[src/rtl/fifo_wr_arbiter_if.sv]
// Requester/FIFO-write bundle for fifo_wr_arbiter.
// The master side is the arbiter; the slave side is the requesters plus the FIFO.
interface fifo_wr_arbiter_if #(
  parameter int unsigned WIDTH = 8,
  parameter int unsigned NREQ  = 4
);
  logic [NREQ-1:0]       req;
  logic [NREQ*WIDTH-1:0] req_data;
  logic                  full;
  logic [NREQ-1:0]       gnt;
  logic [NREQ-1:0]       ack;
  logic                  wr_en;
  logic [WIDTH-1:0]      wdata;

  modport master (
    input  req, req_data, full,
    output gnt, ack, wr_en, wdata
  );

  modport slave (
    output req, req_data, full,
    input  gnt, ack, wr_en, wdata
  );
endinterface

[src/rtl/fifo_wr_arbiter.sv]
// Round-robin burst arbiter sharing one FIFO write port among NREQ requesters.
// Bursts last up to MAX_BURST beats and stall, without timeout, while the FIFO is full.
module fifo_wr_arbiter #(
  parameter int unsigned WIDTH     = 8,
  parameter int unsigned NREQ      = 4,
  parameter int unsigned MAX_BURST = 4
) (
  input  logic              clk,
  input  logic              res,
  fifo_wr_arbiter_if.master bus
);

  localparam int unsigned OW = $clog2(NREQ);
  localparam int unsigned CW = $clog2(MAX_BURST + 1);

  typedef enum logic [0:0] {StIdle, StBurst} state_e;

  state_e          state_q, state_d;
  logic [OW-1:0]   owner_q, owner_d;
  logic [OW-1:0]   last_owner_q, last_owner_d;
  logic [CW-1:0]   beat_cnt_q, beat_cnt_d;
  logic [NREQ-1:0] gnt_q, gnt_d;

  logic            beat;
  logic            found;
  logic [OW-1:0]   sel;
  logic [OW-1:0]   idx;

  // Scan starts just after the previous owner, so the last owner has lowest priority.
  always_comb begin
    found = 1'b0;
    sel   = '0;
    idx   = '0;
    for (int unsigned k = 1; k <= NREQ; k++) begin
      idx = OW'((32'(last_owner_q) + k) % NREQ);
      if (!found && bus.req[idx]) begin
        found = 1'b1;
        sel   = idx;
      end
    end
  end

  always_comb begin
    beat      = (state_q == StBurst) && bus.req[owner_q] && !bus.full;
    bus.wr_en = beat;
    bus.ack   = beat ? (NREQ'(1) << owner_q) : '0;
    bus.wdata = (state_q == StBurst) ? bus.req_data[32'(owner_q) * WIDTH +: WIDTH] : '0;
    bus.gnt   = gnt_q;
  end

  always_comb begin
    state_d      = state_q;
    owner_d      = owner_q;
    last_owner_d = last_owner_q;
    beat_cnt_d   = beat_cnt_q;
    gnt_d        = gnt_q;
    unique case (state_q)
      StIdle: begin
        gnt_d = '0;
        if (found) begin
          owner_d    = sel;
          gnt_d      = NREQ'(1) << sel;
          beat_cnt_d = '0;
          state_d    = StBurst;
        end
      end
      StBurst: begin
        // Dropping req ends the burst even while full is stalling it.
        if (!bus.req[owner_q]) begin
          state_d      = StIdle;
          gnt_d        = '0;
          last_owner_d = owner_q;
        end else if (beat) begin
          if (beat_cnt_q == CW'(MAX_BURST - 1)) begin
            state_d      = StIdle;
            gnt_d        = '0;
            last_owner_d = owner_q;
          end else begin
            beat_cnt_d = beat_cnt_q + CW'(1);
          end
        end
      end
      default: state_d = StIdle;
    endcase
  end

  always_ff @(posedge clk or negedge res) begin
    if (!res) begin
      state_q      <= StIdle;
      owner_q      <= '0;
      last_owner_q <= OW'(NREQ - 1);
      beat_cnt_q   <= '0;
      gnt_q        <= '0;
    end else begin
      state_q      <= state_d;
      owner_q      <= owner_d;
      last_owner_q <= last_owner_d;
      beat_cnt_q   <= beat_cnt_d;
      gnt_q        <= gnt_d;
    end
  end

endmodule

[src/flat_wrapper.sv]
// flat-port wrapper written by rule: the top's interface ports become plain ports
module fifo_wr_arbiter_flat 
#(
  parameter int unsigned WIDTH     = 8,
  parameter int unsigned NREQ      = 4,
  parameter int unsigned MAX_BURST = 4
)
  (clk, res, bus_req, bus_req_data, bus_full, bus_gnt, bus_ack, bus_wr_en, bus_wdata);
  fifo_wr_arbiter_if #(.WIDTH(WIDTH), .NREQ(NREQ)) bus_i ();
  input  logic clk;
  input  logic res;
  input wire logic [$bits(bus_i.req)-1:0] bus_req;
  input wire logic [$bits(bus_i.req_data)-1:0] bus_req_data;
  input wire logic [$bits(bus_i.full)-1:0] bus_full;
  output wire logic [$bits(bus_i.gnt)-1:0] bus_gnt;
  output wire logic [$bits(bus_i.ack)-1:0] bus_ack;
  output wire logic [$bits(bus_i.wr_en)-1:0] bus_wr_en;
  output wire logic [$bits(bus_i.wdata)-1:0] bus_wdata;
  assign bus_i.req = bus_req;
  assign bus_i.req_data = bus_req_data;
  assign bus_i.full = bus_full;
  assign bus_gnt = bus_i.gnt;
  assign bus_ack = bus_i.ack;
  assign bus_wr_en = bus_i.wr_en;
  assign bus_wdata = bus_i.wdata;
  fifo_wr_arbiter #(.WIDTH(WIDTH), .NREQ(NREQ), .MAX_BURST(MAX_BURST)) u_core (.clk(clk), .res(res), .bus(bus_i));
endmodule
[config.mk]
export PLATFORM = ihp-sg13g2
export DESIGN_NAME = fifo_wr_arbiter_flat
export DESIGN_NICKNAME = d
export VERILOG_FILES = /design/src/rtl/fifo_wr_arbiter_if.sv /design/src/rtl/fifo_wr_arbiter.sv /design/src/flat_wrapper.sv
export SDC_FILE = /design/constraint.sdc
export NUM_CORES = 1
export LEC_CHECK = 0
export BUFFER_PORTS_ARGS = -buffer_cell sg13g2_buf_2
export CELL_PAD_IN_SITES_DETAIL_PLACEMENT = 0
export CELL_PAD_IN_SITES_GLOBAL_PLACEMENT = 1
export CORE_MARGIN = 20
export CORE_UTILIZATION = 38
export DETAILED_ROUTE_END_ITERATION = 8
export PLACE_DENSITY_LB_ADDON = 0.1
export SKIP_CTS_REPAIR_TIMING = 1
export SYNTH_ARGS = -nofsm -noshare
export SYNTH_HDL_FRONTEND = slang
export SYNTH_SLANG_ARGS = --single-unit
[constraint.sdc]
create_clock -name clk -period 1.8 [get_ports clk]
set_input_delay 0.09 -clock clk [delete_from_list [all_inputs] [get_ports clk]]
set_output_delay 0.09 -clock clk [all_outputs]
set_load 0.05 [all_outputs]
[Word level (Yosys, flattened, before mapping)]
Cells that the tools add are included.
Cells by class
  $add $sub $neg: 5
  bitwise gates (word level): 1
  equality and inequality tests: 9
  mux-type cells: 38
  div/mod/pow operators: 0
  reduce and logical (&&, ||, !) cells: 13
  $mul: 0
  order comparisons: 5
  shifts and indexed selects: 3
Operators with widths (count)
  $shiftx A32 B6 Y8: 1
  $mux W4: 5
  $lt A2 B3 Y1 const B: 5
  $mux W2: 7
  $mux W1: 13
  $mux W3: 4
  $bmux W1 S2: 5
  $ne A2 B2 Y1 const B: 5
  $mux W8: 1
  $pmux W4 S2: 1
  $shl A1 B2 Y4 const A: 2
  $ne A3 B3 Y1 const B: 2
  $pmux W3 S2: 1
  $logic_and A1 B1 Y1: 5
  $add A2 B1 Y2 const B: 2
  $add A2 B2 Y2 const B: 2
  $logic_not A1 Y1: 4
  $reduce_and A2 Y1: 2
  $reduce_and A4 Y1: 1
  $add A3 B1 Y3 const B: 1
  $eq A3 B2 Y1 const B: 1
  $reduce_and A3 Y1: 1
  $ne A2 B1 Y1 const B: 1
  $pmux W1 S2: 1
  $not A1 Y1: 1
Word-level totals
  register bits: 12
  word-level logic and storage cells: 79
  RAM bits: 0
  latch bits: 0
  ROM bits: 0
  memories: 0

[Depth between registers and ports, before layout]
Gate-level depths: netlist of run 1.
  depth in word-level cells: 16
  mapped depth: 5
  gate-level depth less buffers: 4

[Worst setup path before layout of run 1]
OpenSTA, ideal clock, no wires.
  path kind: register to output
  from: register u_core.owner_q[0]
  to: output bus_ack[0]
  data arrival time: 1.199 ns
  buffers on the path: 1
  cell stages (with the launch flop): 6
  data required time: 1.710 ns
  path slack: 0.511 ns
  cells stage by stage: dfrbpq_1 -> buf_8 -> mux4_1 -> nor2b_2 -> nand2_1 -> nor3_1
Between the ends
  cells in the longest elaborated chain, start to end: 5
  elaborated cells between the ends (all ways): 6
  those cells by class: shift (1); mux (3); reduce/logical (2)
Ends and longest elaborated chain
  from (decl): RTL line fifo_wr_arbiter.sv:19  | logic [OW-1:0] owner_q, owner_d;
  from (signal assigned): RTL line fifo_wr_arbiter.sv:96  | owner_q <= owner_d;
  $bmux W1 S2: RTL line fifo_wr_arbiter.sv:44  | beat = (state_q == StBurst) && bus.req[owner_q] && !bus.full;
  $mux W1 (not written as such): RTL line fifo_wr_arbiter.sv:44
  $logic_and A1 B1 Y1 (2 in series): RTL line fifo_wr_arbiter.sv:44
  $mux W4 *: RTL line fifo_wr_arbiter.sv:46  | bus.ack = beat ? (NREQ'(1) << owner_q) : '0;
  to (decl): RTL line flat_wrapper.sv:16  | output wire logic [$bits(bus_i.ack)-1:0] bus_ack;
Mark *: on every way between the ends. The rest lies on a longest branch, timed or not. The select of a mux whose other input is x is not followed.

[Worst setup path in the final report of run 1]
  from: register u_core.owner_q[0]
  to: output bus_wdata[1]
Between the ends
  cells in the longest elaborated chain, start to end: 2
Ends and longest elaborated chain
  $shiftx A32 B6 Y8: RTL line fifo_wr_arbiter.sv:47  | bus.wdata = (state_q == StBurst) ? bus.req_data[32'(owner_q) * WIDTH +: WIDTH] : '0;
  $mux W8: RTL line fifo_wr_arbiter.sv:47
  to (decl): RTL line flat_wrapper.sv:18  | output wire logic [$bits(bus_i.wdata)-1:0] bus_wdata;
No other way between the ends.

==> metrics, run 1 <==
# rows 16; Clock Sinks 12; final wirelength 4360 microns; Max Slew Vio Count 0; Cell Area, Placed 2190 sq um; outcome finished, final reports clean; number of global-route vias before repair 938; wire length on Metal4 approximately 20 microns; pwr/cell area between 700 and 800 nW/um^2; CTS Buffer Depth 2; Layout area overhead 30.2%; largest net degree at the start of global routing 9; chip width 107 microns; drt first pass iters 4; HPWL after DPL 3730 microns; setup TNS 0 ps; count leader, synth dfrbpq_1; RR Endpoint u_core.last_owner_q[0]; Final Hold Vio Count 0; Post-Syn Nets around 140; max-fanout violation count 0; startpoint types flip-flop; CP endpoint bus_wdata[1]; RR Startpoint u_core.owner_q[0]; nets between 200 and 250; post-route ant nets 0; data arrival time of the worst path 1300 ps; Fmax approximately 720 MHz; crit path max fanout 7; drt first-iter violations 45; Starting Density 42.1%; share of cells above drive strength 1 37.3%; Well Taps 0; TritonCTS clock tree built; proportion of netlist area held by the largest area contributor around 35%; final worst path period need 1390 ps; vias post-DR 917; Synth Flop Type dfrbpq_1; total gr overflow 0; Worst VDD drop 4410 uV; sequential share of the synthesized area 34.6%; Mapped Area between 1500 and 2000 sq um; gpl congestion 0.458; Clk Latency, worst-skew pair 170 ps; Core Util, Final 54.9%; worst slew pin tran 344 ps; HP Class input pin to asynchronous set/reset pin; Clock transition at path regs 70 ps; Post-synth top cells dfrbpq_1, and2_1, inv_1, mux4_1; fin area 2210 sq um; PortBufs 55; pre-CTS setup slack a little under 600 ps; mean routed wirelength per cell between 20 and 30 microns; RSZ-0062 raised after global routing no; ANT cells 0; Worst R2R Setup Slack approximately 640 ps; H-tree Lvls 1; CTS buffer count 3; Root Buffer buf_2; first-pass GRT wire length 6440 microns; Synth Instances 102; via/cell ratio roughly 5.7; core area between 4000 and 5000 sq um; largest cells by area after synthesis dfrbpq_1, mux4_1, and2_1, nand2_1, nor2_1; Vert. Die Dim 107 microns; Yosys Warn Count 1; die area 11400 sq um; CP Class flip-flop to output port; max-cap violations 0; Ports 56; Fin Clk Skew 3.97 ps; CP Data Required Time 1710 ps; Rel. slew slack 86.3%; FF+latch count, synth 12; # setup viols final 0; critical path endpoint category output port; area leader, netlist dfrbpq_1; initial antenna violation count 0; Critical Path Source u_core.owner_q[0]; Mapped Avg Cell Area 16.7 sq um; Tcrit/Tclk final 77.4%; WL Metal3 1590 microns; Reg2Reg Depth 4; WL Metal2 2750 microns; GRT Overall Usage roughly 5.3%; Setup WS post-layout 407 ps; leakage power 124 nW; DRC Markers 0; post-synthesis cell type count 27
==> cells by family after synthesis <==
family	share of synthesized area [%]
buf+inv	6.19
flops	34.6
mux	22.3
simple gates	27.2
compound gates	9.71
==> routing by layer <==
| metal | GRT usage, % | part of all wire [%] | up-vias |
|---|---|---|---|
| Metal5 | 0 | 0 | - |
| Metal4 | 0 | 0.46 | 0 |
| Metal3 | 7.15 | 37 | 8 |
| Metal2 | 15.2 | 63 | 409 |
| Metal1 | - | - | 500 |
==> state kept, by name (all words and copies together), names as in the netlist <==
name / cells
u_core.bus.gnt: 4
u_core.beat_cnt_q: 3
u_core.last_owner_q: 2
u_core.owner_q: 2
u_core.state_q: 1
==> worst min-delay path by stage <==
stage,end,slack [ps],depth (start not counted)
after global routing,u_core.last_owner_q[0],100,1
after detailed placement,u_core.beat_cnt_q[2],290,1
after floorplan,u_core.beat_cnt_q[0],190,0
after global placement,u_core.last_owner_q[1],290,1
final,u_core.last_owner_q[1],110,1
after CTS,u_core.last_owner_q[1],110,1
==> final cells by class <==
cell class	instances	area, sq um
inverter	9	49.0
clock buffer	3	27.2
sequential	12	588
multi-input combinational	76	1010
timing repair buffer	61	543
fill	241	1820
==> per-stage QoR <==
step | total power [mW] | std cells | hold slack [ps]
2_1_floorplan | 1.36 | 102 | 187
3_3_place_gp | 1.59 | 158 | 293
3_5_place_dp | 1.60 | 158 | 293
4_1_cts | 1.68 | 161 | 111
5_1_grt | 1.76 | 161 | 99.4
6_report | 1.67 | 161 | 115
==> critical path, stage by stage, from the launching register on <==
cell and delay (ps):
dfrbpq_1 310, buf_1 310, mux4_1 300, and2_1 80
buf_2 130
==> power breakdown <==
part / total, mW / internal, mW / switching [mW]
logic: 0.989 / 0.445 / 0.543
clock network: 0.0883 / 0.0334 / 0.0547
registers: 0.590 / 0.507 / 0.0824
==> cells in the final DEF (no fill, tap or decap), types with 5 or more instances in the layout <==
cell type / instances
dfrbpq_1: 12
buf_2: 58
nand2_1: 7
mux4_1: 9
nor2_1: 7
inv_1: 9
buf_1: 6
and2_1: 10
nor3_1: 5
(Power assumes the default switching activity.)
==> run 2: changes to the inputs <==
Settings changed: ABC_AREA from default to 1, CORE_UTILIZATION 38 to 31.
Clock period 1.8 ns to 1.26 ns, I/O delays scaled along.
==> run 2 against run 1 <==
  * Utilization down 8.0 points
  * Register-to-register slack worse by 510 ps
  * Die area up 20%
  * Clock power up 91%
  * Critical path depth up 3
  * Via count up 43%
  * First-iteration DRC count up 40%
  * Largest cell class unchanged
  * Largest power group unchanged
  * Highest routed layer unchanged
==> metrics, run 2 <==
overall power 2.94 mW (was 1.67 mW); Setup WS post-layout 76.2 ps (was 407 ps); CTS Buffer Depth 2 (unchanged); Mapped Avg Cell Area 11.8 sq um (was 16.7 sq um); Clock transition at path regs 40 ps (was 70 ps); Post-synth top cells nand2_1, a22oi_1, a21oi_1, nor2_1 (was dfrbpq_1, and2_1, inv_1, mux4_1); CP Data Required Time 1200 ps (was 1710 ps); data arrival time of the worst path 1120 ps (was 1300 ps); number of global-route vias before repair 1332 (was 938); total gr overflow 0 (unchanged); Tcrit/Tclk final 94.0%; core area 5520 sq um (was 4040 sq um); Critical Path, Cell by Cell inv_1, nor2_2, buf_1, buf_2, a22oi_1, a21oi_1, buf_2 (was buf_1, mux4_1, and2_1, buf_2); Root Buffer buf_4 (was buf_2); Most common cell on crit path buf_2; Synth Instances 156 (was 102); pre-CTS setup slack 84.3 ps (was 580 ps); CTS buffer count 3 (unchanged); CP Class flip-flop to output port (unchanged); pwr/cell area 1140 nW/um^2 (was 753 nW/um^2); Sw Pwr 1.39 mW (was 0.680 mW); GRT Overall Usage 5.35% (was 5.32%); H-tree Lvls 1 (unchanged); # rows 19 (was 16); initial antenna violation count 0 (unchanged); FF+latch count, synth 12 (unchanged); crit path max fanout 6 (was 7); worst slew pin tran 216 ps (was 344 ps); via/cell ratio 5.79 (was 5.70); leakage power 196 nW (was 124 nW); drt first-iter violations 63 (was 45); buffer and inverter count on the worst path 4 (was 2); Starting Density 33.5% (was 42.1%); post-synthesis cell type count 21 (was 27); mean routed wirelength per cell 23.4 microns (was 27.1 microns); die area 13700 sq um (was 11400 sq um); number of flip-flops in the largest register 4 (unchanged); Post-Syn Nets 195 (was 141); startpoint types flip-flop (unchanged); final wirelength 5290 microns (was 4360 microns); DRC Markers 0 (unchanged); count leader, synth nand2_1 (was dfrbpq_1); final worst path period need 1180 ps; ANT cells 0 (unchanged); Layout area overhead 39.9% (was 30.2%); chip width 117 microns (was 107 microns); outcome finished, final reports clean (unchanged); Int Pwr 1.56 mW (was 0.986 mW); Logic pwr share 65.3% (was 59.3%); gpl congestion 0.597 (was 0.458); Clk pwr share 5.7% (was 5.3%); Mapped Area 1850 sq um (was 1700 sq um); share of cells above drive strength 1 37.6% (was 37.3%); Fin Clk Skew 0.214 ps (was 3.97 ps); sequential share of the synthesized area 31.8% (was 34.6%); commonest non-fill, non-tap cells in the layout buf_2, nand2_1, a22oi_1 (was buf_2, dfrbpq_1, and2_1); Fmax around 840 MHz; Vert. Die Dim 117 microns (was 107 microns); HP Class input pin to asynchronous set/reset pin (unchanged); critical path endpoint category output port (unchanged); Seq pwr share 28.9% (was 35.4%); drt first pass iters 4 (unchanged); CP max stage cell dfrbpq_2 (was dfrbpq_1); Worst VDD drop 6320 uV (was 4410 uV); first-pass GRT wire length 8370 microns (was 6440 microns); PortBufs 55 (unchanged); HPWL after DPL 4450 microns (was 3730 microns); largest net degree at the start of global routing 9 (unchanged); Well Taps 0 (unchanged); delay-heaviest family, CP buffers and inverters (unchanged); post-route ant nets 0 (unchanged); Yosys Warn Count 1 (unchanged); leading cell type in the layout, fill and taps excluded buf_2 (unchanged); largest cells by area after synthesis dfrbpq_1, nand2_1, a22oi_1, a21oi_1, nor2_1 (was dfrbpq_1, mux4_1, and2_1, nand2_1, nor2_1); Final Hold Vio Count 0 (unchanged); Sw Ratio 47.1% (was 40.8%); TritonCTS clock tree built (unchanged); area leader, netlist dfrbpq_1 (unchanged); Synth Flop Type dfrbpq_1 (unchanged); Ports 56 (unchanged); max-fanout violation count 0 (unchanged); nets 267 (was 202); Rel. slew slack 91.4% (was 86.3%); Clk Latency, worst-skew pair 170 ps (about the same); vias post-DR 1308 (was 917); Fillers 358 (was 241); slowest stage delay, CP 220 ps (was 310 ps); Max Slew Vio Count 0 (unchanged); max-cap violations 0 (unchanged); Clock Sinks 12 (unchanged); # setup viols final 0 (unchanged); Core Util, Final 46.8% (was 54.9%); proportion of netlist area held by the largest area contributor 31.8% (was 34.6%)
[run 2: changes by cell type after synthesis, moves of 8 or more]
cell / delta
nand2_1: +38
a22oi_1: +16
a21oi_1: +10
mux4_1: -9
nand3_1: +9
and2_1: -8
[run 2: per-layer routing]
layer / vias to the layer above / GRT usage [%] / routed length (microns)
Metal1: 675 / - / -
Metal2: 597 / 13.0 / 2730
Metal3: 36 / 8.72 / 2340
Metal4: 0 / 0.172 / 215
Metal5: - / 0 / 0
[run 2: cell type report]
cell class                 instances  area [sq um]  area share, %
multi-input combinational        128          1150           44.5
timing repair buffer              69           708           27.4
sequential                        12           593           23.0
inverter                          14          90.7           3.51
clock buffer                       3          43.5           1.69
[run 2: logic make-up (layout without fill, tap and decap cells)]
logic type | Yosys count | count (layout) | synth area share (%)
AOI/OAI and AO/OA | 37 | 37 | 19.8
xor gates and xnor gates | 2 | 2 | 1.57
buffers and inverters | 16 | 86 | 7.76
DFF | 12 | 12 | 31.8
and+or+nand+nor | 89 | 89 | 39.0
[run 2: path summary, 6_finish.rpt]
kind	from	endpoint	slack (ps)	cells after the start
worst max-delay path	u_core.owner_q[1]	bus_wdata[4]	80	7
worst min-delay path	res	u_core.bus.gnt[1]	130	1
worst max register to register	u_core.last_owner_q[0]	u_core.bus.gnt[2]	130	11
worst min register to register	u_core.bus.gnt[1]	u_core.bus.gnt[1]	300	2
max in group asynchronous	res	u_core.last_owner_q[1]	890	2
min in group clk	bus_full	u_core.beat_cnt_q[0]	300	6
[run 2: power by group through the flow]
stage / clock network (mW) / registers (mW) / logic, mW
final: 0.169 / 0.852 / 1.92
after global routing: 0.186 / 0.866 / 2.14
after CTS: 0.175 / 0.841 / 1.76
after detailed placement: 0 / 0.847 / 1.76
after global placement: 0 / 0.846 / 1.75
after floorplan: 0 / 0.874 / 1.26
[run 2: metrics by stage]
stage                     setup TNS (ps)  instance area, sq um  cells  hold slack, ps
after floorplan                        0                  1850    156             160
after global placement                 0                  2390    220             284
final                                  0                  2580    226             128
after global routing               -35.0                  2580    226             131
after detailed placement               0                  2390    220             292
after CTS                          -92.8                  2430    223             130
